<file path="config.mk">
export PLATFORM = asap7
export DESIGN_NAME = ror_share_arbiter_flat
export DESIGN_NICKNAME = d
export VERILOG_FILES = /design/src/rtl/ror_share_arbiter_if.sv /design/src/rtl/ror_share_arbiter.sv /design/src/flat_wrapper.sv
export SDC_FILE = /design/constraint.sdc
export NUM_CORES = 1
export LEC_CHECK = 0
export BUFFER_PORTS_ARGS = -buffer_cell BUFx4_ASAP7_75t_R
export CAP_MARGIN = 20
export CORE_MARGIN = 0.5
export CORE_UTILIZATION = 41
export CORNER = TC
export CTS_CLUSTER_DIAMETER = 20
export DETAILED_ROUTE_END_ITERATION = 8
export HOLD_SLACK_MARGIN = 10.0
export PLACE_DENSITY = 0.82
export SYNTH_ARGS = -nofsm -noshare
export SYNTH_HDL_FRONTEND = slang
export SYNTH_SLANG_ARGS = --single-unit
export TNS_END_PERCENT = 10
</file>
<file path="constraint.sdc">
# times in ps, capacitances in fF
create_clock -name CLK -period 251 [get_ports CLK]
set_clock_uncertainty 15 [all_clocks]
set_input_delay 12.55 -clock CLK [delete_from_list [all_inputs] [get_ports CLK]]
set_output_delay 12.55 -clock CLK [all_outputs]
set_load 2 [all_outputs]
</file>
<file path="src/rtl/ror_share_arbiter_if.sv">
// ror_share_arbiter_if: groups the requester, shared-rotator and result-stage
// signals of ror_share_arbiter. The slave modport is the arbiter's view; the
// master modport is the surrounding environment (clients, rotator, consumer).
interface ror_share_arbiter_if #(
  parameter int WIDTH = 4,
  parameter int SW    = 2
);
  logic             req0_valid;
  logic             req0_ready;
  logic [WIDTH-1:0] req0_data;
  logic [SW-1:0]    req0_amt;
  logic             req1_valid;
  logic             req1_ready;
  logic [WIDTH-1:0] req1_data;
  logic [SW-1:0]    req1_amt;
  logic [WIDTH-1:0] rot_I;
  logic [SW-1:0]    rot_S;
  logic [WIDTH-1:0] rot_O;
  logic             out_valid;
  logic             out_ready;
  logic [WIDTH-1:0] out_data;
  logic             out_src;

  modport slave (
    input  req0_valid, req0_data, req0_amt,
    input  req1_valid, req1_data, req1_amt,
    input  rot_O, out_ready,
    output req0_ready, req1_ready,
    output rot_I, rot_S,
    output out_valid, out_data, out_src
  );

  modport master (
    output req0_valid, req0_data, req0_amt,
    output req1_valid, req1_data, req1_amt,
    output rot_O, out_ready,
    input  req0_ready, req1_ready,
    input  rot_I, rot_S,
    input  out_valid, out_data, out_src
  );
endinterface

</file>
<file path="src/rtl/ror_share_arbiter.sv">
// ror_share_arbiter: shares one external combinational rotate-right datapath
// between two valid/ready requesters and registers the rotator result plus a
// source tag into a one-entry output stage (one cycle of latency).
// Optional feature macro: ROR_ARB_FIXED_PRIO_EN -- when defined, contention is
// always won by requester 0 and the round-robin pointer is removed.
module ror_share_arbiter #(
  parameter int WIDTH = 4,
  parameter int SW    = 2
) (
  input logic                CLK,
  input logic                RESETN,
  ror_share_arbiter_if.slave bus
);

  localparam logic [0:0] ST_EMPTY = 1'b0;
  localparam logic [0:0] ST_FULL  = 1'b1;

  logic [0:0]       r_state;
  logic [WIDTH-1:0] r_outData;
  logic             r_outSrc;
  logic             r_lockValid;
  logic             r_lockSel;

  logic             w_acceptEn;
  logic             w_contendSel;
  logic             w_grantValid;
  logic             w_grantSel;
  logic             w_req0Ready;
  logic             w_req1Ready;
  logic             w_xfer;

`ifdef ROR_ARB_FIXED_PRIO_EN
  assign w_contendSel = 1'b0;
`else
  logic r_rrPtr;
  assign w_contendSel = r_rrPtr;
`endif

  assign w_acceptEn = (r_state == ST_EMPTY) | bus.out_ready;

  // Grant selection; a grant that stalled behind a full output stage stays locked until it transfers
  always_comb begin
    w_grantValid = 1'b0;
    w_grantSel   = 1'b0;
    if (r_lockValid) begin
      w_grantSel   = r_lockSel;
      w_grantValid = r_lockSel ? bus.req1_valid : bus.req0_valid;
    end else if (bus.req0_valid && bus.req1_valid) begin
      w_grantSel   = w_contendSel;
      w_grantValid = 1'b1;
    end else if (bus.req0_valid) begin
      w_grantSel   = 1'b0;
      w_grantValid = 1'b1;
    end else if (bus.req1_valid) begin
      w_grantSel   = 1'b1;
      w_grantValid = 1'b1;
    end
  end

  assign w_req0Ready = w_acceptEn & w_grantValid & ~w_grantSel & RESETN;
  assign w_req1Ready = w_acceptEn & w_grantValid &  w_grantSel & RESETN;
  assign w_xfer      = w_req0Ready | w_req1Ready;

  assign bus.req0_ready = w_req0Ready;
  assign bus.req1_ready = w_req1Ready;

  // Steer the granted operand and amount to the shared rotator, zeros when idle or in reset
  always_comb begin
    bus.rot_I = '0;
    bus.rot_S = '0;
    if (w_grantValid && RESETN) begin
      bus.rot_I = w_grantSel ? bus.req1_data : bus.req0_data;
      bus.rot_S = w_grantSel ? bus.req1_amt  : bus.req0_amt;
    end
  end

  // Output stage FSM: load on transfer, drain when the consumer takes the result with nothing new
  always_ff @(posedge CLK or negedge RESETN) begin
    if (!RESETN) begin
      r_state   <= ST_EMPTY;
      r_outData <= '0;
      r_outSrc  <= 1'b0;
    end else begin
      case (r_state)
        ST_EMPTY: begin
          if (w_xfer) begin
            r_state   <= ST_FULL;
            r_outData <= bus.rot_O;
            r_outSrc  <= w_grantSel;
          end
        end
        ST_FULL: begin
          if (w_xfer) begin
            r_state   <= ST_FULL;
            r_outData <= bus.rot_O;
            r_outSrc  <= w_grantSel;
          end else if (bus.out_ready) begin
            r_state <= ST_EMPTY;
          end
        end
        default: r_state <= ST_EMPTY;
      endcase
    end
  end

  // Remember a grant that could not transfer so a late-arriving request cannot steal it
  always_ff @(posedge CLK or negedge RESETN) begin
    if (!RESETN) begin
      r_lockValid <= 1'b0;
      r_lockSel   <= 1'b0;
    end else if (w_xfer || !w_grantValid) begin
      r_lockValid <= 1'b0;
    end else begin
      r_lockValid <= 1'b1;
      r_lockSel   <= w_grantSel;
    end
  end

`ifndef ROR_ARB_FIXED_PRIO_EN
  // Round-robin pointer favours the side that did not win the most recent transfer
  always_ff @(posedge CLK or negedge RESETN) begin
    if (!RESETN) begin
      r_rrPtr <= 1'b0;
    end else if (w_xfer) begin
      r_rrPtr <= ~w_grantSel;
    end
  end
`endif

  assign bus.out_valid = (r_state == ST_FULL);
  assign bus.out_data  = r_outData;
  assign bus.out_src   = r_outSrc;

endmodule

</file>
<file path="src/flat_wrapper.sv">
// flat-port wrapper written by rule: the top's interface ports become plain ports
module ror_share_arbiter_flat 
#(
  parameter int WIDTH = 4,
  parameter int SW    = 2
)
  (CLK, RESETN, bus_req0_valid, bus_req0_data, bus_req0_amt, bus_req1_valid, bus_req1_data, bus_req1_amt, bus_rot_O, bus_out_ready, bus_req0_ready, bus_req1_ready, bus_rot_I, bus_rot_S, bus_out_valid, bus_out_data, bus_out_src);
  ror_share_arbiter_if #(.WIDTH(WIDTH), .SW(SW)) bus_i ();
  input logic CLK;
  input logic RESETN;
  input wire logic [$bits(bus_i.req0_valid)-1:0] bus_req0_valid;
  input wire logic [$bits(bus_i.req0_data)-1:0] bus_req0_data;
  input wire logic [$bits(bus_i.req0_amt)-1:0] bus_req0_amt;
  input wire logic [$bits(bus_i.req1_valid)-1:0] bus_req1_valid;
  input wire logic [$bits(bus_i.req1_data)-1:0] bus_req1_data;
  input wire logic [$bits(bus_i.req1_amt)-1:0] bus_req1_amt;
  input wire logic [$bits(bus_i.rot_O)-1:0] bus_rot_O;
  input wire logic [$bits(bus_i.out_ready)-1:0] bus_out_ready;
  output wire logic [$bits(bus_i.req0_ready)-1:0] bus_req0_ready;
  output wire logic [$bits(bus_i.req1_ready)-1:0] bus_req1_ready;
  output wire logic [$bits(bus_i.rot_I)-1:0] bus_rot_I;
  output wire logic [$bits(bus_i.rot_S)-1:0] bus_rot_S;
  output wire logic [$bits(bus_i.out_valid)-1:0] bus_out_valid;
  output wire logic [$bits(bus_i.out_data)-1:0] bus_out_data;
  output wire logic [$bits(bus_i.out_src)-1:0] bus_out_src;
  assign bus_i.req0_valid = bus_req0_valid;
  assign bus_i.req0_data = bus_req0_data;
  assign bus_i.req0_amt = bus_req0_amt;
  assign bus_i.req1_valid = bus_req1_valid;
  assign bus_i.req1_data = bus_req1_data;
  assign bus_i.req1_amt = bus_req1_amt;
  assign bus_i.rot_O = bus_rot_O;
  assign bus_i.out_ready = bus_out_ready;
  assign bus_req0_ready = bus_i.req0_ready;
  assign bus_req1_ready = bus_i.req1_ready;
  assign bus_rot_I = bus_i.rot_I;
  assign bus_rot_S = bus_i.rot_S;
  assign bus_out_valid = bus_i.out_valid;
  assign bus_out_data = bus_i.out_data;
  assign bus_out_src = bus_i.out_src;
  ror_share_arbiter #(.WIDTH(WIDTH), .SW(SW)) u_core (.CLK(CLK), .RESETN(RESETN), .bus(bus_i));
endmodule
</file>
* Yosys cells after proc, flatten, opt, wreduce, memory -nomap -nowiden *
Index checks and enable logic that the tools add are counted.
Widths: inputs -> output; s select.

storage, ports and cells
  register bits after elaboration = 9
  bits of input ports = 21
  output and inout bits = 14
  word-level logic and storage cells = 38

operators by class
  mux-type cells = 19
  bitwise logic cells = 9
  reduce and logical (&&, ||, !) cells = 4

operator list
  cell               count
  $mux 1             13
  $mux 4             3
  $and 1x1->1        5
  $mux 2             2
  $logic_and 1x1->1  2
  $not 1->1          2
  $or 1x1->1         2
  $pmux 1 s2         1
  $logic_not 1->1    1
  $logic_or 1x1->1   1

* Depth between registers and ports, before layout *
Gate-level depths: netlist (run 1).

  word-level depth = 10
  mapped depth = 6
  gate-level depth less buffers = 4

* Worst setup path after synthesis (run 1) *
Ideal clock, no wire load.

  kind = reg-to-reg
  start point = register u_core.r_lockValid
  end point = register u_core.r_outSrc, in the netlist u_core.bus.out_src
  library setup time = 26.2 ps
  arrival time = 230.5 ps
  required time = 209.8 ps
  path slack = -20.6 ps
  stages on the path, launching flop included = 7
  path buffers = 2
  period minus slack after synthesis = 271.6 ps
  cell sequence = DFFASRHQNx1 -> BUFx6f -> OR3x1 -> OA211x2 -> OA211x2 -> BUFx6f -> AOI21x1

on the way
  cells in the longest elaborated chain, start to end = 5
  elaborated cells on any way between the ends = 10

ends and longest elaborated chain
  item                                      line                      source
  start, declared                           ror_share_arbiter.sv:21   logic r_lockValid;
  start signal, assigned                    ror_share_arbiter.sv:109  r_lockValid <= 1'b0;
  start signal, assigned                    ror_share_arbiter.sv:112  r_lockValid <= 1'b0;
  start signal, assigned                    ror_share_arbiter.sv:114  r_lockValid <= 1'b1;
  $mux 1                                    ror_share_arbiter.sv:45   if (r_lockValid) begin
  $and 1x1->1 or $not 1->1 (tied branches)  ror_share_arbiter.sv:60   assign w_req0Ready = w_acceptEn & w_grantValid & ~w_grantSel & RESETN;
  $and 1x1->1 (*) (2 in series)             ror_share_arbiter.sv:60
  named net bus_req0_ready                  flat_wrapper.sv:19        output wire logic [$bits(bus_i.req0_ready)-1:0] bus_req0_ready;
  $or 1x1->1 (*)                            ror_share_arbiter.sv:62   assign w_xfer = w_req0Ready | w_req1Ready;
  end signal, assigned                      ror_share_arbiter.sv:89   r_outSrc <= w_grantSel;
  end signal, assigned                      ror_share_arbiter.sv:96   r_outSrc <= w_grantSel;
  end, declared                             ror_share_arbiter.sv:20   logic r_outSrc;

The timed path passes the listed nets; every way through them passes the cells marked *. The select of a mux whose other input is x is not followed.
A chain may end at the register's enable or synchronous reset.

* Final worst setup path (run 1) *
  start point = register u_core.r_lockSel
  end point = output port bus_rot_I[2]

on the way
  cells in the longest elaborated chain, start to end = 4
  elaborated cells on any way between the ends = 6

ends and longest elaborated chain
  item                    line                      source
  start, declared         ror_share_arbiter.sv:22   logic r_lockSel;
  start signal, assigned  ror_share_arbiter.sv:115  r_lockSel <= w_grantSel;
  $mux 1                  ror_share_arbiter.sv:47   w_grantValid = r_lockSel ? bus.req1_valid : bus.req0_valid;
  $mux 1                  ror_share_arbiter.sv:45
  $logic_and 1x1->1       ror_share_arbiter.sv:71   if (w_grantValid && RESETN) begin
  $mux 4 (*)              ror_share_arbiter.sv:71
  end, declared           flat_wrapper.sv:21        output wire logic [$bits(bus_i.rot_I)-1:0] bus_rot_I;

Every way passes the cells marked *; elsewhere a longest branch is shown, timed or not.

==> impl_metrics.yaml, run 1 <==
critical_path:
  rr_endpoint: "u_core.r_rrPtr"
  cp.arrival_ps: 255
  reg2reg_from: "u_core.r_lockSel"
  crit_path_end: "bus_rot_I[2]"
  critPathLaunchType: "register"
  cp_top_family: "compound AO/OA/AOI/OAI gates"
  cpPeakStageDelay_ps: 69
  cp-end-kind: "output port"
  cp.required_ps: 223
  cp.depth: 5
  path_cells: "OR3x1, BUFx3, OA211x2, OA21x2, BUFx6f"
  r2r_cells: 5
  crit_type: "reg2out"
  path_max_fanout: 7
  slowest_stage: "DFFASRHQNx1"
  r2r_setup_slack_ps: -9
  crit_buf_inv: 2
  crit_start: "u_core.r_lockSel"
yosys:
  synth_fa_ha_area_share_pct: 0
  syn-instance-count: 70
  yosysWarnings: 1
  synth_comb_area_leader: "compound AO/OA/AOI/OAI gates"
  synth-seq-cells: 9
  synth_compound_area_share_pct: 36.4
  ys_types: 18
  synth-xor-area-share_pct: 0
  yosysSeqAreaShare_pct: 37.5
  yosys.area_share.simple_pct: 16.3
  syn_area_per_cell_um2: 0.130
  syn_area_um2: 9.10
floorplanning:
  num_io_pins: 35
  die_h_um: 5.71
  start_util_pct: 42.7
  core_area_um2: 21.3
  fp.dieW_um: 5.71
  rows: 17
  dieArea_um2: 32.6
final_layout:
  layout.nets: 154
  final_cell_area_um2: 15.7
  diodes: 0
  area_growth_pct: 72.4
  layout-drive-gt1-share_pct: 67.4
  mostFrequentLayoutCells: "26 x BUFx4, 14 x BUFx2, 13 x AND2x2"
  post-route-util_pct: 73.6
  final_common_cell: "BUFx4"
  final_cells: 166
place:
  place_congestion: 0.475
  place_hpwl_um: 148
  place_ws_ps: 7.67
  io_buffers: 34
  placed_area_um2: 13.8
  dp.cells: 146
outcome:
  failed_checks: "setup timing"
  status: "complete, but fails checks"
drt:
  drc: 0
  viasPerCell: 5.34
  num_vias: 886
  antenna_left: 0
  wirelength_um: 209
  first_pass_iters: 2
  routedWlPerCell_um: 1.26
  drt_iter0_markers: 6
global_route:
  grt_pass1_wl_um: 371
  grt_pass1_vias: 952
  gr-total-overflow: 0
  grt_max_degree: 10
  track_usage_pct: 8.81
sta:
  worstMarginPinSlew_ps: 53.5
  fmax_mhz: 3540
  maxSlewViolCount: 0
  min_period_ps: 283
  hold_violations: 0
  finalCritPeriodShare_pct: 113
  slew_headroom_pct: 83.3
  rsz0062_at_grt: "yes"
  worst_slack_ps: -31.7
  setup_viol_count_final: 12
cts:
  cts_tree: "done"
  h-tree-depth: 1
  clkSinkCount: 9
  cts_root_buf: "BUFx2"
  cts_buffer_depth: 2
  worst_skew_pair.late_latency_ps: 38
  path_clk_slew_ps: 17
  cts_made_buffers: 3
power_and_ir_drop:
  p_leak_uw: 0.0138
  peakVddDrop_mv: 6.24
  p_per_area_nw_per_um2: 15100
  power_uw: 237
worst_hold_path:
  hold_class: "in2async"
job:
  drv_cap: 0
## kinds of logic after synthesis
group	Yosys count
compound gates	29
simple gates	17
buf+inv	14
flops	9
other cells	1
## flip-flops by register name (all words and copies together) (netlist names)
name                  flops
u_core.bus.out_data       4
u_core.bus.out_src        1
u_core.bus.out_valid      1
u_core.r_lockSel          1
u_core.r_lockValid        1
u_core.r_rrPtr            1
## area by class of cell
type | instances | area, um2
clock buffer | 4 | 0.292
fill | 124 | 5.63
inverter | 11 | 0.496
tap | 34 | 0.991
sequential | 9 | 3.41
timing repair buffer | 53 | 5.31
tie | 9 | 0.394
multi-input combinational | 46 | 4.80
## worst min-delay path by stage
stage               startpoint                      to  slack [ps]  depth (start not counted)
detailed placement      RESETN  u_core.bus.out_data[1]           1                          1
global route            RESETN  u_core.bus.out_data[2]          13                          4
floorplan               RESETN  u_core.bus.out_data[0]         -24                          0
CTS                     RESETN  u_core.bus.out_data[2]          12                          4
finish                  RESETN      u_core.bus.out_src          13                          4
global placement        RESETN  u_core.bus.out_data[3]           1                          1
## stage by stage
stage	hold slack (ps)	setup TNS [ps]
finish	12.6	-250
global route	12.9	-327
CTS	12.4	-217
detailed placement	1.15	0
global placement	1.09	0
floorplan	-23.6	-37.8
## metal layers
layer  vias to the layer above  GRT usage (%)  routed length [um]
M6                           0              0                   0
M7                           -              0                   0
M3                          61           18.6                 112
M1                         349              -                   -
M5                           0           2.22                  11
M2                         444           17.5                  67
M4                          32           4.56                  18
## synth_stat cells (all sizes together)
library cell | instances | area [um2]
NAND2 | 2 | 0.175
OR3 | 1 | 0.0875
BUF | 3 | 0.365
INV | 11 | 0.481
TIEHI | 1 | 0.0437
AO21 | 5 | 0.452
AO211 | 1 | 0.233
AOI21 | 3 | 0.350
OA211 | 7 | 0.816
OA21 | 8 | 0.816
OAI21 | 3 | 0.350
NOR2 | 1 | 0.0875
DFFASRHQN | 9 | 3.41
OA22 | 1 | 0.146
AND2 | 13 | 1.14
OAI22 | 1 | 0.146
## where the power goes
part	internal (uW)	switching, uW	leakage (uW)
sequential	59.4	8.84	0.00160
combinational	80.4	58.1	0.0120
clock	16.1	14.2	0.000273
total	156	81.1	0.0138
## tightest hold or removal path, stage by stage
cell and delay [ps]:
BUFx2 13, BUFx2 16, BUFx4 24, BUFx2 32
## timing repair
item	in CTS	in global routing
endpoints found under the setup margin	8	13
hold endpoints to repair	12	0
pin swaps	4	1
hold buffers	10	0
setup buffers	6	0
resized for setup	16	0
Note: power is estimated with default switching activity, not from simulation.
==> run 2: changes to the inputs <==
--- a/config.mk
+++ b/config.mk
@@ -5,15 +5,16 @@
 export SDC_FILE = /design/constraint.sdc
 export NUM_CORES = 1
 export LEC_CHECK = 0
+export ABC_AREA = 1
 export BUFFER_PORTS_ARGS = -buffer_cell BUFx4_ASAP7_75t_R
 export CAP_MARGIN = 20
 export CORE_MARGIN = 0.5
-export CORE_UTILIZATION = 41
+export CORE_UTILIZATION = 43
 export CORNER = TC
 export CTS_CLUSTER_DIAMETER = 20
 export DETAILED_ROUTE_END_ITERATION = 8
 export HOLD_SLACK_MARGIN = 10.0
-export PLACE_DENSITY = 0.82
+export PLACE_DENSITY = 0.83
 export SYNTH_ARGS = -nofsm -noshare
 export SYNTH_HDL_FRONTEND = slang
 export SYNTH_SLANG_ARGS = --single-unit
==> run 2 against run 1 <==
Net effect: the flow still finishes with violations (setup timing); utilization is 5.0 points higher; area after synthesis up 15%; via count rose by 17%; die area grew 8.0%; sequential power is 6.5% lower; clock-buffer cell count unchanged; routed wire length grew 27%; hold slack worse by 1.4 ps; fmax increased by 2.8%; critical path type unchanged; largest cell class unchanged; largest power group unchanged.
==> impl_metrics.yaml, run 2 <==
floorplanning:
  dieArea_um2: 35.2
  die_h_um: 5.93
  rows: 18
  num_io_pins: 35
  core_area_um2: 23.6
  start_util_pct: 44.3
  fp.dieW_um: 5.93
yosys:
  syn_area_um2: 10.5
  synth_top_area_cell: "DFFASRHQNx1"
  netlist_top_cells_area: "DFFASRHQNx1 33%, NAND2x1 17%, OAI21x1 12%"
  yosysSeqAreaShare_pct: 32.6
  synthArstFlopShare_pct: 100
  synth-seq-cells: 9
  synth_commonest_cells: "20 x NAND2x1, 16 x INVx1, 11 x OAI21x1"
  yosysMostFrequentCell: "NAND2x1"
  syn-instance-count: 83
  synth-main-ff-cell: "DFFASRHQNx1"
  syn_area_per_cell_um2: 0.126
  ys_types: 15
  yosys.area.top_type_share_pct: 32.6
  yosysWarnings: 1
global_route:
  gr-total-overflow: 0
  grt_pass1_vias: 1032
  grt_max_degree: 11
  grt_pass1_wl_um: 416
  track_usage_pct: 9.59
power_and_ir_drop:
  p_per_area_nw_per_um2: 14000
  p_int_uw: 151
  p_comb_share_pct: 63.3
  clock_power_share_pct: 12.2
  switching_share_pct: 41.9
  p_seq_share_pct: 24.5
  p_sw_uw: 109
  peakVddDrop_mv: 5.35
  p_leak_uw: 0.0150
final_layout:
  layout-drive-gt1-share_pct: 51.9
  diodes: 0
  fill_cells: 107
  largest_register_ffs: 4
  final_common_cell: "BUFx4"
  seqCellArea_um2: 3.41
  area_growth_pct: 77.4
  final_cells: 194
  multi_input_area_um2: 6.27
  layout.nets: 180
  post-route-util_pct: 78.6
  final_cell_area_um2: 18.6
  mostFrequentLayoutCells: "27 x BUFx4, 18 x NAND2x1, 18 x BUFx2"
drt:
  wl_m3_um: 147
  highest_layer: "M5"
  wl_m2_um: 77
  routedWlPerCell_um: 1.37
  viasPerCell: 5.33
  drc: 0
  antenna_left: 0
  first_pass_iters: 2
  dr_wl_m4_um: 20
  num_vias: 1034
  drt_iter0_markers: 5
  wirelength_um: 265
cts:
  clkSinkCount: 9
  cts_made_buffers: 3
  cts_tree: "done"
  path_clk_slew_ps: 19
  worst_skew_pair.late_latency_ps: 39
  h-tree-depth: 1
  cts_root_buf: "BUFx2"
  cts_buffer_depth: 2
critical_path:
  slowest_stage: "DFFASRHQNx1"
  path_cells: "BUFx3, AND2x4, INVx2, OAI21x1, BUFx6f, NAND2x1, AOI21x1, BUFx4f"
  cpPeakStageDelay_ps: 61
  cp.required_ps: 223
  crit_buf_inv: 4
  cp.arrival_ps: 247
  path_max_fanout: 7
  cp_top_family: "buffers and inverters"
  critPathLaunchType: "register"
  crit_type: "reg2out"
  cp-end-kind: "output port"
job:
  drv_cap: 0
sta:
  finalCritPeriodShare_pct: 110
  rsz0062_at_grt: "yes"
  worstMarginPinSlew_ps: 59.4
  min_period_ps: 275
  setup_viol_count_final: 8
  slew_headroom_pct: 81.5
  fmax_mhz: 3640
  worst_slack_ps: -23.9
  hold_violations: 0
  maxSlewViolCount: 0
outcome:
  failed_checks: "setup timing"
  status: "complete, but fails checks"
place:
  place_congestion: 0.472
  dp.cells: 170
  io_buffers: 34
  place_ws_ps: 12.6
  placed_area_um2: 16.2
  place_hpwl_um: 181
worst_hold_path:
  hold_class: "in2async"
[run 2: cell count changes after synthesis, moves of 3 or more]
cell     previous run  this run
NAND2x1             2        20
OA211x2             7         0
AO21x1              4         0
AOI21x1             3         9
INVx1              11        16
AND2x2             13         2
NAND3x1             0         6
OAI21x1             3        11
NAND2x2             0         3
OA21x2              8         0
[run 2: layout make-up]
| class | count | share of cell area (%) |
|---|---|---|
| tie cells | 9 | 2.12 |
| well taps | 36 | 5.65 |
| inverters | 18 | 4.71 |
| flip-flops and latches | 9 | 18.4 |
| clock buffers | 4 | 1.57 |
| multi-input cells | 54 | 33.8 |
| repair buffers | 64 | 33.8 |
[run 2: kinds of logic (layout without fill, tap and decap cells)]
kind of cell           after synthesis  after routing  share of synthesized area, %
and+or+nand+nor                     33             33                          34.0
other                                1              9                         0.418
buffers and inverters               19             86                          9.33
AOI/OAI and AO/OA                   21             21                          23.7
DFF                                  9              9                          32.6
[run 2: layer usage]
layer  up-vias  GRT usage [%]
M4          31           2.57
M6           0              0
M5           0           5.80
M2         530           19.1
M3          76           19.6
M7           -              0
M1         397              -
[run 2: final timing paths]
kind	end	cells past startpoint	slack, ps	from
setup reg to reg	u_core.bus.out_data[1]	7	5	u_core.r_lockSel
max in group asynchronous	u_core.bus.out_data[0]	4	191	RESETN
hold / removal	u_core.bus.out_data[1]	4	11	RESETN
min in group CLK	u_core.bus.out_valid	5	17	bus_out_ready
setup / recovery	bus_rot_S[1]	8	-24	u_core.r_lockValid
hold reg to reg	u_core.bus.out_data[0]	3	52	u_core.bus.out_data[0]
[run 2: repair_timing]
action / in CTS / in global routing
pin swaps: 3 / 7
hold buffers: 14 / 0
setup buffers: 2 / 4
hold endpoints to repair: 16 / 0
resized for setup: 7 / 10
cloned: 0 / 0
setup endpoints to repair: 8 / 12
[run 2: power groups by stage]
| stage | logic, uW | clock network, uW | registers, uW |
|---|---|---|---|
| floorplan | 83.9 | 0 | 63.8 |
| global placement | 138 | 0 | 63.8 |
| detailed placement | 140 | 0 | 64.1 |
| CTS | 150 | 31.3 | 62.8 |
| global route | 171 | 33.1 | 64.4 |
| finish | 164 | 31.7 | 63.8 |
[run 2: through the flow]
step	TNS [ps]	hold WS, ps	power, uW
after floorplan	0	-23.6	148
after global placement	0	2.32	202
after detailed placement	0	2.37	204
after CTS	-168	11.1	244
after global routing	-266	11.5	269
final	-174	11.2	260
[run 2: worst min-delay path: cells and delay by family]
kind | cells | cell delay (ps)
buffers and inverters | 4 | 86
==> run 3: changes to the inputs <==
==> constraint.sdc (replaced) <==
# times in ps, capacitances in fF
create_clock -name CLK -period 251 [get_ports CLK]
set_clock_uncertainty 15 [all_clocks]
set_input_delay 50.2 -clock CLK [delete_from_list [all_inputs] [get_ports CLK]]
set_output_delay 50.2 -clock CLK [all_outputs]
set_load 2 [all_outputs]
==> run 3 against run 2 <==
Net effect: the run still ends with setup timing unresolved; sequential power is 2% lower; combinational power hardly changed; first-iteration DRC count increased by 140%; die area unchanged; critical path depth fell by 1; critical path type unchanged; largest power group unchanged.
==> impl_metrics.yaml, run 3 (same netlist as run 2, synthesis figures left out) <==
job:
  drv_cap: 0
power_and_ir_drop:
  p_comb_share_pct: 63.5
  peakVddDrop_mv: 5.28
  p_per_area_nw_per_um2: 14000
  p_leak_uw: 0.0150
  switching_share_pct: 40.3
  p_int_uw: 154
  p_sw_uw: 104
  clock_power_share_pct: 12.1
  p_seq_share_pct: 24.4
final_layout:
  layout.nets: 180
  diodes: 0
  multi_input_area_um2: 6.04
  largest_register_ffs: 4
  fill_cells: 119
  seqCellArea_um2: 3.41
  area_growth_pct: 75.5
  final_cell_area_um2: 18.4
  final_common_cell: "BUFx4"
  mostFrequentLayoutCells: "26 x BUFx4, 25 x BUFx3, 20 x NAND2x1"
  layout-drive-gt1-share_pct: 48.1
floorplanning:
  dieArea_um2: 35.2
  start_util_pct: 44.3
  rows: 18
  fp.dieW_um: 5.93
  core_area_um2: 23.6
  num_io_pins: 35
  die_h_um: 5.93
outcome:
  status: "complete, but fails checks"
  failed_checks: "setup timing"
drt:
  drc: 0
  routedWlPerCell_um: 1.17
  viasPerCell: 5.10
  num_vias: 989
  first_pass_iters: 2
  wirelength_um: 227
  drt_iter0_markers: 12
  antenna_left: 0
sta:
  rsz0062_at_grt: "yes"
  setup_viol_count_final: 8
  finalCritPeriodShare_pct: 125
  maxSlewViolCount: 0
  worstMarginPinSlew_ps: 50.6
  whs_ps: 11.4
  min_period_ps: 315
  worst_slack_ps: -63.7
  hold_violations: 0
  slew_headroom_pct: 84.2
  fmax_mhz: 3180
cts:
  worst_skew_pair.late_latency_ps: 39
  cts_made_buffers: 3
  cts_root_buf: "BUFx2"
  cts_buffer_depth: 2
  h-tree-depth: 1
  cts_tree: "done"
  clkSinkCount: 9
  path_clk_slew_ps: 18
global_route:
  track_usage_pct: 9.11
  grt_pass1_vias: 1070
  grt_max_degree: 8
  grt_pass1_wl_um: 401
  gr-total-overflow: 0
critical_path:
  cp.arrival_ps: 249
  cpPeakStageDelay_ps: 72
  r2r_setup_slack_ps: 0.8
  cp.required_ps: 186
  rr_endpoint: "u_core.bus.out_data[2]"
  path_cells: "BUFx3, OAI21x1, INVx2, OAI21x1, BUFx6f, AOI21x1, BUFx4f"
  critPathLaunchType: "register"
  r2r_cells: 7
  path_common_cell: "OAI21x1"
  cp-end-kind: "output port"
  path_max_fanout: 6
  reg2reg_from: "u_core.r_lockValid"
  slowest_stage: "DFFASRHQNx1"
  crit_type: "reg2out"
place:
  place_congestion: 0.481
  io_buffers: 34
  placed_area_um2: 17.1
  place_ws_ps: -40.5
  place_hpwl_um: 192
worst_hold_path:
  hold_class: "in2async"
-- run 3: cell type report --
type / count / area share [%]
Sequential cell: 9 / 18.6
Inverter: 18 / 4.52
Tap cell: 36 / 5.71
Timing Repair Buffer: 64 / 34.6
Multi-Input combinational cell: 54 / 32.9
Clock buffer: 4 / 1.59
Tie cell: 9 / 2.14
-- run 3: worst max-delay path by stage --
stage / cells past startpoint / to / from / slack [ps]
after floorplan: 5 / bus_req0_ready / u_core.r_lockSel / -13
after global placement: 6 / bus_req1_ready / u_core.r_lockValid / -37
after detailed placement: 6 / bus_req1_ready / u_core.r_lockValid / -41
after CTS: 7 / bus_rot_S[1] / u_core.r_lockValid / -63
after global routing: 7 / bus_rot_I[3] / u_core.r_lockValid / -73
final: 7 / bus_rot_S[1] / u_core.r_lockValid / -64
-- run 3: repair_timing --
item                                    in CTS  in global routing
hold buffers                                 2                  0
pin swaps                                    6                  2
gates resized for setup                      8                  0
setup buffers                                8                  0
endpoints found under the setup margin       8                 14
hold endpoints to repair                     1                  0
-- run 3: stage by stage --
step / TNS, ps / total power (uW) / util, % / cells
6_report: -502 / 257 / 77.8 / 194
5_1_grt: -602 / 267 / 77.8 / 194
4_1_cts: -494 / 258 / 77.8 / 194
3_5_place_dp: -255 / 214 / 72.2 / 180
3_3_place_gp: -223 / 211 / 72.2 / 180
2_1_floorplan: -62.3 / 148 / - / 91
-- run 3: worst max-delay path, delay by kind of cell (launching register included) --
family | cells | cell delay [ps]
AO/OA/AOI/OAI | 3 | 51
buffers and inverters | 4 | 85
flip-flops | 1 | 72
-- run 3: layer usage --
layer	vias to the layer above	track usage, %	wire length [um]
M2	500	18.4	75
M1	397	-	-
M7	-	0	0
M4	29	2.32	16
M5	2	4.16	13
M3	61	19.6	121
M6	0	0	0
-- run 3: power groups by stage --
stage	clock, uW	combinational (uW)	sequential [uW]
6_report	31.2	164	62.7
5_1_grt	33.3	170	63.6
4_1_cts	31.1	164	62.9
3_5_place_dp	0	150	64.2
3_3_place_gp	0	147	63.8
2_1_floorplan	0	83.9	63.8
